[src/rtl/pc_clear_responder.sv]
// pc_clear_responder
//
// Receives the CPU master-clear strobe, synchronises it into the core clock
// domain and detects its rising edge. Each detected edge starts the
// program-counter initialisation sequence:
//   CLEAR (CLR_CYCLES cycles) -> LOAD (1 cycle) -> WAIT_ACK -> RUN.
// A new edge in any state restarts the sequence from CLEAR.
//
// Ports:
//   clk        core clock, rising edge
//   reset      synchronous active-high reset
//   mc_in      master-clear strobe, may be asynchronous to clk
//   run_ack    control-unit acknowledge of cpu_ready
//   pc_clr     program-counter clear (high in CLEAR)
//   pc_load    one-cycle load strobe (high in LOAD)
//   pc_addr    START_ADDR while pc_load is high, 0 otherwise
//   cpu_ready  initialisation complete, waiting for run_ack
//   cpu_run    CPU released to run
//   busy       high in CLEAR, LOAD or WAIT_ACK
//   mc_count   saturating count of detected master-clear edges

module pc_clear_responder #(
  parameter int                CLR_CYCLES = 4,
  parameter int                ADDR_W     = 4,
  parameter logic [ADDR_W-1:0] START_ADDR = '0,
  parameter int                CNT_W      = 4
) (
  input  logic              clk,
  input  logic              reset,
  input  logic              mc_in,
  input  logic              run_ack,
  output logic              pc_clr,
  output logic              pc_load,
  output logic [ADDR_W-1:0] pc_addr,
  output logic              cpu_ready,
  output logic              cpu_run,
  output logic              busy,
  output logic [CNT_W-1:0]  mc_count
);

  // Sized so the counter can hold CLR_CYCLES-1 for every legal CLR_CYCLES.
  localparam int CW = $clog2(CLR_CYCLES + 1);

  typedef enum logic [2:0] {
    IDLE,
    CLEAR,
    LOAD,
    WAIT_ACK,
    RUN
  } state_t;

  state_t        state;
  logic          s1, s2, s3;
  logic [CW-1:0] clr_cnt;
  logic          mc_edge;

  // s1/s2 form the metastability synchroniser; s3 is the delayed copy used
  // for rising-edge detection, so a held-high strobe yields one edge.
  assign mc_edge = s2 & ~s3;

  // NOTE: all state below is updated with non-blocking assignments so every
  // flop samples the pre-edge values of the others (the synchroniser chain
  // depends on this to shift by exactly one stage per clock).
  always_ff @(posedge clk) begin
    if (reset) begin
      s1       <= 1'b0;
      s2       <= 1'b0;
      s3       <= 1'b0;
      state    <= IDLE;
      clr_cnt  <= '0;
      mc_count <= '0;
    end else begin
      s1 <= mc_in;
      s2 <= s1;
      s3 <= s2;

      if (mc_edge) begin
        // A new strobe wins over everything, including run_ack in WAIT_ACK.
        state   <= CLEAR;
        clr_cnt <= CW'(CLR_CYCLES - 1);
        if (mc_count != '1)
          mc_count <= mc_count + 1'b1;
      end else begin
        case (state)
          CLEAR: begin
            if (clr_cnt == '0)
              state <= LOAD;
            else
              clr_cnt <= clr_cnt - 1'b1;
          end
          LOAD:     state <= WAIT_ACK;
          WAIT_ACK: if (run_ack) state <= RUN;
          default:  ;  // IDLE and RUN hold until the next edge
        endcase
      end
    end
  end

  // Outputs decode the state register only; no input reaches an output
  // without passing through a flop.
  assign pc_clr    = (state == CLEAR);
  assign pc_load   = (state == LOAD);
  assign cpu_ready = (state == WAIT_ACK);
  assign cpu_run   = (state == RUN);
  assign busy      = (state == CLEAR) || (state == LOAD) || (state == WAIT_ACK);
  assign pc_addr   = pc_load ? START_ADDR : '0;

endmodule

[config.mk]
export PLATFORM = asap7
export DESIGN_NAME = pc_clear_responder
export DESIGN_NICKNAME = d
export VERILOG_FILES = /design/src/rtl/pc_clear_responder.sv
export SDC_FILE = /design/constraint.sdc
export NUM_CORES = 1
export LEC_CHECK = 0
export ABC_AREA = 1
export BUFFER_PORTS_ARGS = -buffer_cell BUFx2_ASAP7_75t_R
export CAP_MARGIN = 10
export CORE_MARGIN = 1
export CORE_UTILIZATION = 50
export CORNER = BC
export CTS_CLUSTER_DIAMETER = 5
export CTS_CLUSTER_SIZE = 25
export DETAILED_ROUTE_END_ITERATION = 10
export HOLD_SLACK_MARGIN = 12.0
export PLACE_DENSITY_LB_ADDON = 0.15
export RECOVER_POWER = 25
export SYNTH_ARGS = -nofsm -noshare
export SYNTH_HDL_FRONTEND = slang
export SYNTH_SLANG_ARGS = --single-unit
[constraint.sdc]
# times in ps, capacitances in fF
create_clock -name clk -period 225 [get_ports clk]
set_input_delay 11.25 -clock clk [delete_from_list [all_inputs] [get_ports clk]]
set_output_delay 11.25 -clock clk [all_outputs]
set_load 2 [all_outputs]
==> summary.txt, run 1 <==
Worst setup path
  • Crit path kind: flip-flop to primary output
  • Critical Path RT: between 200 and 250 ps
  • Critical Path Sink: pc_load
  • CP Capture Type: primary output
  • R2r setup slk: between 70 and 80 ps
  • Reg-to-reg critical path endpoint: state[0]
  • Worst Setup SP: state[1]
  • CP startpoint kind: flip-flop
  • Data arrival, critical path: ~150 ps
  • Worst-path maximum fanout: 5
  • Reg2Reg Depth: 7
  • FF-to-FF Start: state[1]

Clocking
  • Root buffer cell: BUFx2
  • # clock sinks: 13
  • H-tree depth: 1
  • Resize count post-CTS: 0
  • TritonCTS clock tree: built
  • Number of CTS-inserted buffers: 3
  • Hold_buf cts: 8
  • Clk slew on worst S/H paths: around 18 ps
  • Clock buffer depth: 2
  • Postcts setup bufs: 0
  • Worst-Skew Late Latency: between 30 and 40 ps

Detailed routing
  • Routed vias/inst: about 4.8
  • WL M2: roughly 60 um
  • DRC viols: 0
  • Via count: roughly 650
  • DRT Pass-1 Iters: 2
  • Routed Antenna Nets: 0
  • DRT Wirelength: ~150 um
  • WL M4: 13 um
  • M3 wire len: 65 um
  • Initial DRC Count: 11
  • Top sig layer: M5
  • Routed length per instance: about 1.1 um

GRT
  • GRT Resource Usage Total: under 10%
  • Global-route wire length before repair: between 200 and 300 um
  • Largest net degree at the start of global routing: 9
  • Vias in the first global route: 672
  • GRT Residual Overflow: 0

Run status
  • Status: finished clean

STA
  • RSZ-0062 raised after global routing: false
  • Final setup viols: 0
  • Setup TNS: 0 ps
  • Max-slew violations: 0
  • Final min period: approximately 160 ps
  • Max transition margin: a little under nine tenths
  • Fin. Hold Viols: 0
  • Clk_skew: 2.02 ps
  • Fmax: 6160 MHz
  • Worst Max-Slew Pin Slew: 46.9 ps
  • Tcrit/Tclk final: between 70% and 80%

Power and ir drop
  • Net Switching: approximately 78 uW
  • Flop pwr share: 47.6%
  • Clk pwr share: 23.2%
  • Max IR drop VDD: around 0.0055 V
  • Power share of the combinational group: roughly 30%
  • Leakage: slightly above 7 nW
  • Int Power: ~150 uW
  • Sw Share: 34.9%
  • P per Cell Area: ~18000 nW/um^2
  • Total Power: between 200 and 250 uW

Synth
  • Synth Register Bits: 13
  • Dominant synthesized flop cell: DFFHQNx1
  • Cell with the most instances after synthesis: NOR2x1
  • Yosys top cell by area: DFFHQNx1
  • Async S/R FF share, synth: 0%
  • Average footprint of a synthesized cell: ~0.13 sq um
  • Mapped Cells: 83
  • Largest cells by area after synthesis: DFFHQNx1 36%, NOR2x1 13%, AOI21x1 8.9%
  • Syn. warnings: 1
  • Register area share after synthesis: between 30% and 40%
  • Synth cell types: 22
  • Share of the synthesized area in the top cell type: a little over a third
  • Mapped cell area: about 10 sq um
  • Synth cell count leaders: 15 x NOR2x1, 13 x DFFHQNx1, 8 x AOI21x1, 8 x INVx1, 7 x NAND2x1

Cells and area
  • FILL cells: 130
  • Diodes inserted: 0
  • Synth-to-Final Area Change: 21.5%
  • Fraction of layout cells with a size suffix above 1: 38.5%
  • Area taken by multi-input logic gates: 5.26 sq um
  • Reg area: roughly 3.8 sq um
  • Final #Nets: 109

Die
  • Die height: approximately 6.6 um
  • Die area: ~43 sq um
  • IO Pins: 17
  • Die X: about 6.6 um
  • Cell row count: 16
  • Initial Util: a little over half
  • Core area: 19.6 sq um

Placed design
  • Final HPWL DP: about 120 um
  • Count of input and output buffers: 12
  • GP Congestion: approximately 0.47

Flow run
  • Total of max-cap violations: 0

Min path
  • Hold-critical path depth: 4
  • Worst Hold Class: input port to flip-flop
[worst min path at each step]
stage                     start  slack, ps          end
after floorplan           mc_in         11           s1
after global placement    mc_in         23           s1
after detailed placement  mc_in         24           s1
after CTS                 reset         18           s2
after global routing      reset         19           s2
final                     reset         18  mc_count[1]
[sequential cells by signal, summed over array words and instances (netlist names)]
| signal | flops |
|---|---|
| s2 | 1 |
| s3 | 1 |
| s1 | 1 |
| state | 3 |
| clr_cnt | 3 |
| mc_count | 4 |
[cell usage in the layout (no fill, tap or decap), types with 3 or more instances in the layout]
| master | instances |
|---|---|
| BUFx2 | 24 |
| INVx3 | 3 |
| INVx1 | 8 |
| NAND2x1 | 8 |
| DFFHQNx1 | 13 |
| OA21x2 | 4 |
| TIELOx1 | 4 |
| AOI21x1 | 8 |
| NOR2x1 | 15 |
| NAND2x2 | 3 |
[per-layer routing]
metal / vias to the layer above / GRT usage, %
M7: - / 0
M6: 0 / 0
M5: 0 / 2.23
M4: 16 / 2.08
M3: 26 / 9.28
M2: 322 / 9.95
M1: 289 / -
[layout make-up]
type / count / area share (%)
Clock buffer: 4 / 2.29
Sequential cell: 13 / 29.8
Multi-Input combinational cell: 49 / 41.4
Inverter: 14 / 6.31
Tap cell: 32 / 7.34
Tie cell: 4 / 1.38
Timing Repair Buffer: 20 / 11.5
[worst max-delay path, stage by stage, from the launching register on]
cell and delay (ps):
DFFHQNx1 56, INVx3 14, NAND2x2 16, NOR2x1 14, BUFx2 18
[per-stage QoR]
stage,setup slack (ps),std cells,utilization [%],area (sq um),hold slack (ps)
global route,56.2,136,64.9,12.7,19.1
global placement,85.2,124,60.7,11.9,23.4
CTS,61.1,136,65.2,12.8,18.4
finish,62.6,136,64.9,12.7,18.4
detailed placement,83.7,124,60.7,11.9,23.8
floorplan,90.6,86,-,10.6,11.0
[power by group through the flow]
stage	clock network, mW	registers [mW]	logic (mW)
2_1_floorplan	0	0.107	0.0545
3_3_place_gp	0	0.109	0.0611
3_5_place_dp	0	0.109	0.0619
4_1_cts	0.0531	0.106	0.0659
5_1_grt	0.0555	0.106	0.0688
6_report	0.0517	0.106	0.0651
[kinds of logic after synthesis]
kind of cell / Yosys count / share of synthesized area, %
buffers and inverters: 20 / 12.5
and+or+nand+nor: 31 / 30.1
AOI/OAI and AO/OA: 17 / 19.2
DFF: 13 / 36.2
xor gates and xnor gates: 1 / 1.53
other: 1 / 0.418
Note: power is estimated with default switching activity, not from simulation.
==> run 2, diff against run 1 <==
--- a/config.mk
+++ b/config.mk
@@ -5,7 +5,7 @@
 export SDC_FILE = /design/constraint.sdc
 export NUM_CORES = 1
 export LEC_CHECK = 0
-export ABC_AREA = 1
+export ABC_AREA = 0
 export BUFFER_PORTS_ARGS = -buffer_cell BUFx2_ASAP7_75t_R
 export CAP_MARGIN = 10
 export CORE_MARGIN = 1
==> constraint.sdc (replaced) <==
# times in ps, capacitances in fF
create_clock -name clk -period 170 [get_ports clk]
set_input_delay 8.5 -clock clk [delete_from_list [all_inputs] [get_ports clk]]
set_output_delay 8.5 -clock clk [all_outputs]
set_load 2 [all_outputs]
==> run 2 against run 1 <==
Against the previous run: critical path type unchanged; routed wire length increased by 7.4%; worst hold slack improved by 0.63 ps; clock power up 35%; synthesized cell count down 12%; highest routed layer unchanged.
==> summary.txt, run 2 <==
Run status
  • Status: finished clean

Cells and area
  • Commonest non-fill, non-tap cells in the layout: 23 x BUFx2, 13 x DFFHQNx1, 8 x INVx1, 8 x AND3x1, 8 x NOR2x1
  • Max reg flops: 4 (unchanged)
  • Commonest non-fill, non-tap cell in the layout: BUFx2
  • Fraction of layout cells with a size suffix above 1: 39.4% (+0.90 points)
  • Final cell count without fillers: 124 (-8.8%)
  • Cell area after layout: 11.4 sq um (-10%)
  • Diodes inserted: 0 (unchanged)
  • Final Util: 66.8% (+2.0 points)
  • FILL cells: 103 (-21%)
  • Biggest regs: mc_count: 4 flops, clr_cnt: 3 flops, state: 3 flops
  • Reg with most FFs: mc_count
  • Final #Nets: 99 (-9.2%)
  • Synth-to-Final Area Change: 24.7%

Clocking
  • Number of CTS-inserted buffers: 3 (unchanged)
  • TritonCTS clock tree: built
  • Root buffer cell: BUFx2
  • Postcts setup bufs: 0 (unchanged)
  • Clk slew on worst S/H paths: 18 ps (about the same)
  • # clock sinks: 13 (unchanged)
  • Clock buffer depth: 2 (unchanged)
  • Hold_buf cts: 7 (-1)
  • Resize count post-CTS: 0 (unchanged)
  • Worst-Skew Late Latency: 31 ps (about the same)
  • H-tree depth: 1 (unchanged)

GRT
  • GRT Resource Usage Total: 5.39% (+0.59 points)
  • Vias in the first global route: 676 (+0.60%)
  • Global-route wire length before repair: 275 um (+3.0%)
  • GRT Residual Overflow: 0 (unchanged)
  • Largest net degree at the start of global routing: 8 (-1)

Synth
  • Register area share after synthesis: 41.5% (+5.3 points)
  • Dominant synthesized flop cell: DFFHQNx1
  • Synth cell types: 23 (+4.5%)
  • Compound-cell area share of the yosys netlist: 16.3% (-3.0 points)
  • Average footprint of a synthesized cell: 0.125 sq um (-0.70%)
  • Main combinational cell family by area after synthesis: simple AND/OR/NAND/NOR gates
  • Async S/R FF share, synth: 0% (unchanged)
  • Syn. warnings: 1 (unchanged)
  • Synth cell count leaders: 13 x DFFHQNx1, 8 x AND3x1, 8 x INVx1, 8 x NOR2x1, 5 x BUFx2
  • Synth Register Bits: 13 (unchanged)
  • Yosys top cell by area: DFFHQNx1
  • Xor/xnor share of the synthesized area: 0% (-1.5 points)
  • Simple logic cell fraction of the synthesized area: 31.6% (+1.5 points)
  • Adder-Cell Fraction of Synth Area: 0% (unchanged)
  • Mapped Cells: 73 (-12%)
  • Cell with the most instances after synthesis: DFFHQNx1
  • Mapped cell area: 9.14 sq um (-13%)
  • Share of the synthesized area in the top cell type: 41.5% (+5.3 points)
  • Largest cells by area after synthesis: DFFHQNx1 41%, AND3x1 7.7%, NOR2x1 7.7%

Worst setup path
  • Reg-to-reg critical path endpoint: clr_cnt[1]
  • R2r setup slk: 25 ps (-48 ps)
  • CP cell instances: INVx3 -> AND3x1 -> BUFx2
  • CP Capture Type: primary output
  • Delay of the slowest cell on the worst path: 50 ps (-6 ps)
  • CP startpoint kind: flip-flop
  • Slowest cell on crit path: DFFHQNx1
  • Worst-path maximum fanout: 6 (+1)
  • Worst Setup SP: state[0]
  • Data arrival, critical path: 147 ps (-4 ps)
  • Crit path kind: flip-flop to primary output
  • FF-to-FF Start: state[0]
  • Reg2Reg Depth: 4 (-3)
  • Critical Path RT: 162 ps (-52 ps)

Placed design
  • Count of input and output buffers: 12 (unchanged)
  • Final HPWL DP: 117 um (-0.68%)
  • Placed cells: 113 (-8.9%)
  • GP Congestion: 0.481 (+2.7%)
  • Dpl ws: 22.4 ps (-61.3 ps)
  • Post-DP Area: 10.6 sq um (-11%)

STA
  • Tcrit/Tclk final: just over 90%
  • Final min period: around 160 ps
  • Clk_skew: 2.03 ps (+0.00945 ps)
  • RSZ-0062 raised after global routing: false
  • Final setup margin: 14.2 ps (-48.3 ps)
  • Fin. Hold Viols: 0 (unchanged)
  • Fmax: 6420 MHz
  • Setup TNS: 0 ps (unchanged)
  • Worst Max-Slew Pin Slew: 40.2 ps (-6.72 ps)
  • Final setup viols: 0 (unchanged)
  • Max transition margin: 87.5% (+2.1 points)
  • Hold Worst Slack: 19.0 ps (+0.628 ps)
  • Max-slew violations: 0 (unchanged)

Detailed routing
  • DRC viols: 0 (unchanged)
  • Routed Antenna Nets: 0 (unchanged)
  • Routed length per instance: 1.28 um (+18%)
  • Via count: 683 (+4.6%)
  • Routed vias/inst: 5.51 (+15%)
  • DRT Pass-1 Iters: 2 (unchanged)
  • DRT Wirelength: 159 um (+7.4%)
  • Initial DRC Count: 14 (+3)

Die
  • Cell row count: 15 (-1)
  • IO Pins: 17 (unchanged)
  • Die height: 6.28 um (-4.6%)
  • Die area: 39.4 sq um (-8.9%)
  • Core area: 17.1 sq um (-13%)
  • Initial Util: 53.6% (+0.17 points)
  • Die X: 6.28 um (-4.6%)

Min path
  • Hold path startpoint: run_ack
  • Hold-critical path depth: 4 (unchanged)
  • Worst Hold Class: input port to flip-flop
  • Worst Hold Endpoint: state[2]

Flow run
  • Total of max-cap violations: 0 (unchanged)

Power and ir drop
  • Total Power: 229 uW (+2.8%)
  • Leakage: 6.65 nW (-7.6%)
  • Max IR drop VDD: 0.00456 V (-17%)
  • P per Cell Area: 20100 nW/um^2 (+15%)
-- run 2: cell type report --
| class | instances | area, sq um | share of cell area (%) |
|---|---|---|---|
| tap | 30 | 0.875 | 7.67 |
| tie | 4 | 0.175 | 1.53 |
| inverter | 9 | 0.423 | 3.71 |
| multi-input combinational | 44 | 4.37 | 38.4 |
| clock buffer | 4 | 0.292 | 2.56 |
| sequential | 13 | 3.79 | 33.2 |
| timing repair buffer | 20 | 1.47 | 12.9 |
-- run 2: how the worst max path moves through the flow --
stage                  to  depth (start not counted)  slack (ps)
6_report           pc_clr                          3          14
3_5_place_dp   clr_cnt[1]                          4          22
4_1_cts            pc_clr                          3          15
3_3_place_gp   clr_cnt[1]                          4          25
2_1_floorplan  clr_cnt[1]                          5          24
5_1_grt            pc_clr                          3          11
-- run 2: where the power goes --
group | leakage (nW) | switching, mW | total, mW | internal [mW]
clock network | 0.174 | 0.0385 | 0.0698 | 0.0313
logic | 4.35 | 0.0173 | 0.0340 | 0.0167
registers | 2.13 | 0.00521 | 0.125 | 0.120
-- run 2: logic make-up (layout without fill, tap and decap cells) --
group | count (synthesis) | after routing
buf+inv | 15 | 33
flops | 13 | 13
simple gates | 32 | 32
other cells | 1 | 4
compound gates | 12 | 12
-- run 2: routing by layer --
layer  track usage (%)  routed length, um  up-vias
M1                   -                  -      278
M2                11.5                 63      338
M3                9.77                 73       51
M4                1.65                 10       16
M5                3.69                 11        0
M6                   0                  0        0
M7                   0                  0        -
-- run 2: critical path: cells and delay by family, from the launching register on --
kind                   cells  cell delay, ps
buffers and inverters      2              33
DFF                        1              50
and+or+nand+nor            1              32
==> run 3, diff against run 2 <==
--- a/config.mk
+++ b/config.mk
@@ -9,7 +9,7 @@
 export BUFFER_PORTS_ARGS = -buffer_cell BUFx2_ASAP7_75t_R
 export CAP_MARGIN = 10
 export CORE_MARGIN = 1
-export CORE_UTILIZATION = 50
+export CORE_UTILIZATION = 30
 export CORNER = BC
 export CTS_CLUSTER_DIAMETER = 5
 export CTS_CLUSTER_SIZE = 25
==> constraint.sdc (replaced) <==
# times in ps, capacitances in fF
create_clock -name clk -period 180 [get_ports clk]
set_input_delay 9 -clock clk [delete_from_list [all_inputs] [get_ports clk]]
set_output_delay 9 -clock clk [all_outputs]
set_load 2 [all_outputs]
==> run 3 against run 2 <==
Against the previous run: sequential cell count unchanged; final area up 2.6%; combinational power down 6.8%; cell count up 8.1%; routed wire length down 1.9%; critical path type unchanged; critical endpoint unchanged; largest cell class unchanged.
==> summary.txt, run 3 (synthesis gave the netlist of run 2 again) <==
Clocking
  • Clk slew on worst S/H paths: 18 ps (about the same)
  • Worst-Skew Late Latency: 31 ps (about the same)
  • TritonCTS clock tree: built
  • Resize count post-CTS: 0 (unchanged)
  • Root buffer cell: BUFx2
  • Number of CTS-inserted buffers: 3 (unchanged)
  • Postcts setup bufs: 0 (unchanged)
  • H-tree depth: 1 (unchanged)
  • # clock sinks: 13 (unchanged)
  • Hold_buf cts: 7 (unchanged)
  • Clock buffer depth: 2 (unchanged)

Placed design
  • Count of input and output buffers: 12 (unchanged)
  • Final HPWL DP: 121 um (+3.2%)
  • GP Congestion: 0.468 (-2.7%)

Power and ir drop
  • Total Power: 215 uW (-6.1%)
  • Leakage: 6.65 nW (unchanged)
  • P per Cell Area: 18400 nW/um^2 (-8.4%)
  • Max IR drop VDD: 0.00730 V (+60%)

GRT
  • Global-route wire length before repair: 266 um (-3.3%)
  • Largest net degree at the start of global routing: 8 (unchanged)
  • GRT Resource Usage Total: 3.74% (-1.7 points)
  • Vias in the first global route: 632 (-6.5%)
  • GRT Residual Overflow: 0 (unchanged)

STA
  • Fin. Hold Viols: 0 (unchanged)
  • Setup TNS: 0 ps (unchanged)
  • Worst Max-Slew Pin Slew: 40.4 ps (+0.212 ps)
  • Final setup viols: 0 (unchanged)
  • Clk_skew: 2.07 ps (+0.0403 ps)
  • Fmax: between 6000 and 7000 MHz
  • Final min period: 154 ps
  • Max transition margin: 87.4% (about the same)
  • Tcrit/Tclk final: 85.7%
  • Max-slew violations: 0 (unchanged)
  • RSZ-0062 raised after global routing: false

Worst setup path
  • Worst-path maximum fanout: 6 (unchanged)
  • Reg-to-reg critical path endpoint: clr_cnt[1]
  • Reg2Reg Depth: 4 (unchanged)
  • CP cell instances: INVx3 -> AND3x1 -> BUFx2
  • Critical Path RT: 171 ps (+10 ps)
  • Slowest cell on crit path: DFFHQNx1
  • Delay of the slowest cell on the worst path: 49 ps (about the same)
  • Crit path max-delay family: flip-flops
  • FF-to-FF Start: state[0]
  • Worst path depth: 3 (unchanged)
  • CP startpoint kind: flip-flop
  • CP Capture Type: primary output
  • R2r setup slk: 37 ps (+12 ps)
  • Data arrival, critical path: 145 ps (-2 ps)
  • Crit path kind: flip-flop to primary output
  • Critical path buffers and inverters: 2 (unchanged)

Die
  • Die area: 56.6 sq um (+44%)
  • Die height: 7.52 um (+20%)
  • IO Pins: 17 (unchanged)
  • Die X: 7.52 um (+20%)
  • Core area: 29.5 sq um (+73%)
  • Initial Util: 31.0% (-23 points)
  • Cell row count: 20 (+5)

Flow run
  • Total of max-cap violations: 0 (unchanged)

Cells and area
  • Synth-to-Final Area Change: 27.9%
  • Max reg flops: 4 (unchanged)
  • Commonest non-fill, non-tap cells in the layout: 23 x BUFx2, 13 x DFFHQNx1, 8 x INVx1, 8 x AND3x1, 8 x NOR2x1
  • Diodes inserted: 0 (unchanged)
  • Biggest regs: mc_count: 4 flops, clr_cnt: 3 flops, state: 3 flops
  • Reg with most FFs: mc_count
  • Final #Nets: 99 (unchanged)
  • Fraction of layout cells with a size suffix above 1: 39.4% (unchanged)
  • FILL cells: 174 (+69%)
  • Commonest non-fill, non-tap cell in the layout: BUFx2

Min path
  • Worst Hold Class: input port to flip-flop
  • Hold path startpoint: run_ack
  • Hold-critical path depth: 4 (unchanged)
  • Worst Hold Endpoint: state[2]

Detailed routing
  • Via count: 635 (-7.0%)
  • Routed vias/inst: 4.74 (-14%)
  • Routed Antenna Nets: 0 (unchanged)
  • Routed length per instance: 1.16 um (-9.2%)
  • DRT Pass-1 Iters: 2 (unchanged)
  • DRC viols: 0 (unchanged)
  • DRT Wirelength: 156 um (-1.9%)
  • Initial DRC Count: 8 (-6)

Run status
  • Status: finished clean
## run 3: cell counts in the layout (fill, tap and decap cells not counted)
Identical to the previous run, type by type.
## run 3: per-stage QoR
stage          cells  instance area (sq um)  utilization, %  worst slack (ps)  hold slack (ps)
2_1_floorplan     76                   9.27               -              34.4             11.2
3_3_place_gp     123                   10.9            37.0              34.2             22.8
3_5_place_dp     123                   10.9            37.0              32.7             23.1
4_1_cts          134                   11.7            39.7              24.9             19.0
5_1_grt          134                   11.7            39.7              20.3             20.2
6_report         134                   11.7            39.7              25.8             20.0
## run 3: routing by layer
layer / routed length [um] / up-vias / GRT usage (%) / share of wire, %
M3: 73 / 21 / 6.56 / 47
M4: 10 / 13 / 2.37 / 6.4
M1: - / 278 / - / -
M5: 6 / 0 / 1.54 / 3.8
M6: 0 / 0 / 0 / 0
M7: 0 / - / 0 / 0
M2: 65 / 323 / 8.10 / 42
## run 3: power breakdown
part / internal, mW / leakage [nW] / total, mW / switching [mW]
Sequential: 0.113 / 2.13 / 0.118 / 0.00485
Clock: 0.0296 / 0.174 / 0.0652 / 0.0356
Combinational: 0.0158 / 4.35 / 0.0317 / 0.0160
## run 3: cell type report
cell class	instances	area, sq um	share of cell area, %
Tie cell	4	0.175	1.50
Timing Repair Buffer	20	1.47	12.6
Inverter	9	0.423	3.62
Clock buffer	4	0.292	2.49
Tap cell	40	1.17	9.98
Multi-Input combinational cell	44	4.37	37.4
Sequential cell	13	3.79	32.4
## run 3: worst reg2reg max path, stage delays in order, from the launching register on
cell      delay (ps)
DFFHQNx1          49
INVx3             11
AND3x1            32
AND3x2            26
AO222x2           20
## run 3: worst max-delay path by stage
stage / from / endpoint / slack, ps
final: state[0] / pc_clr / 26
after global routing: state[0] / pc_clr / 20
after CTS: state[0] / pc_clr / 25
after detailed placement: state[0] / clr_cnt[1] / 33
after global placement: state[0] / clr_cnt[1] / 34
after floorplan: state[0] / clr_cnt[1] / 34
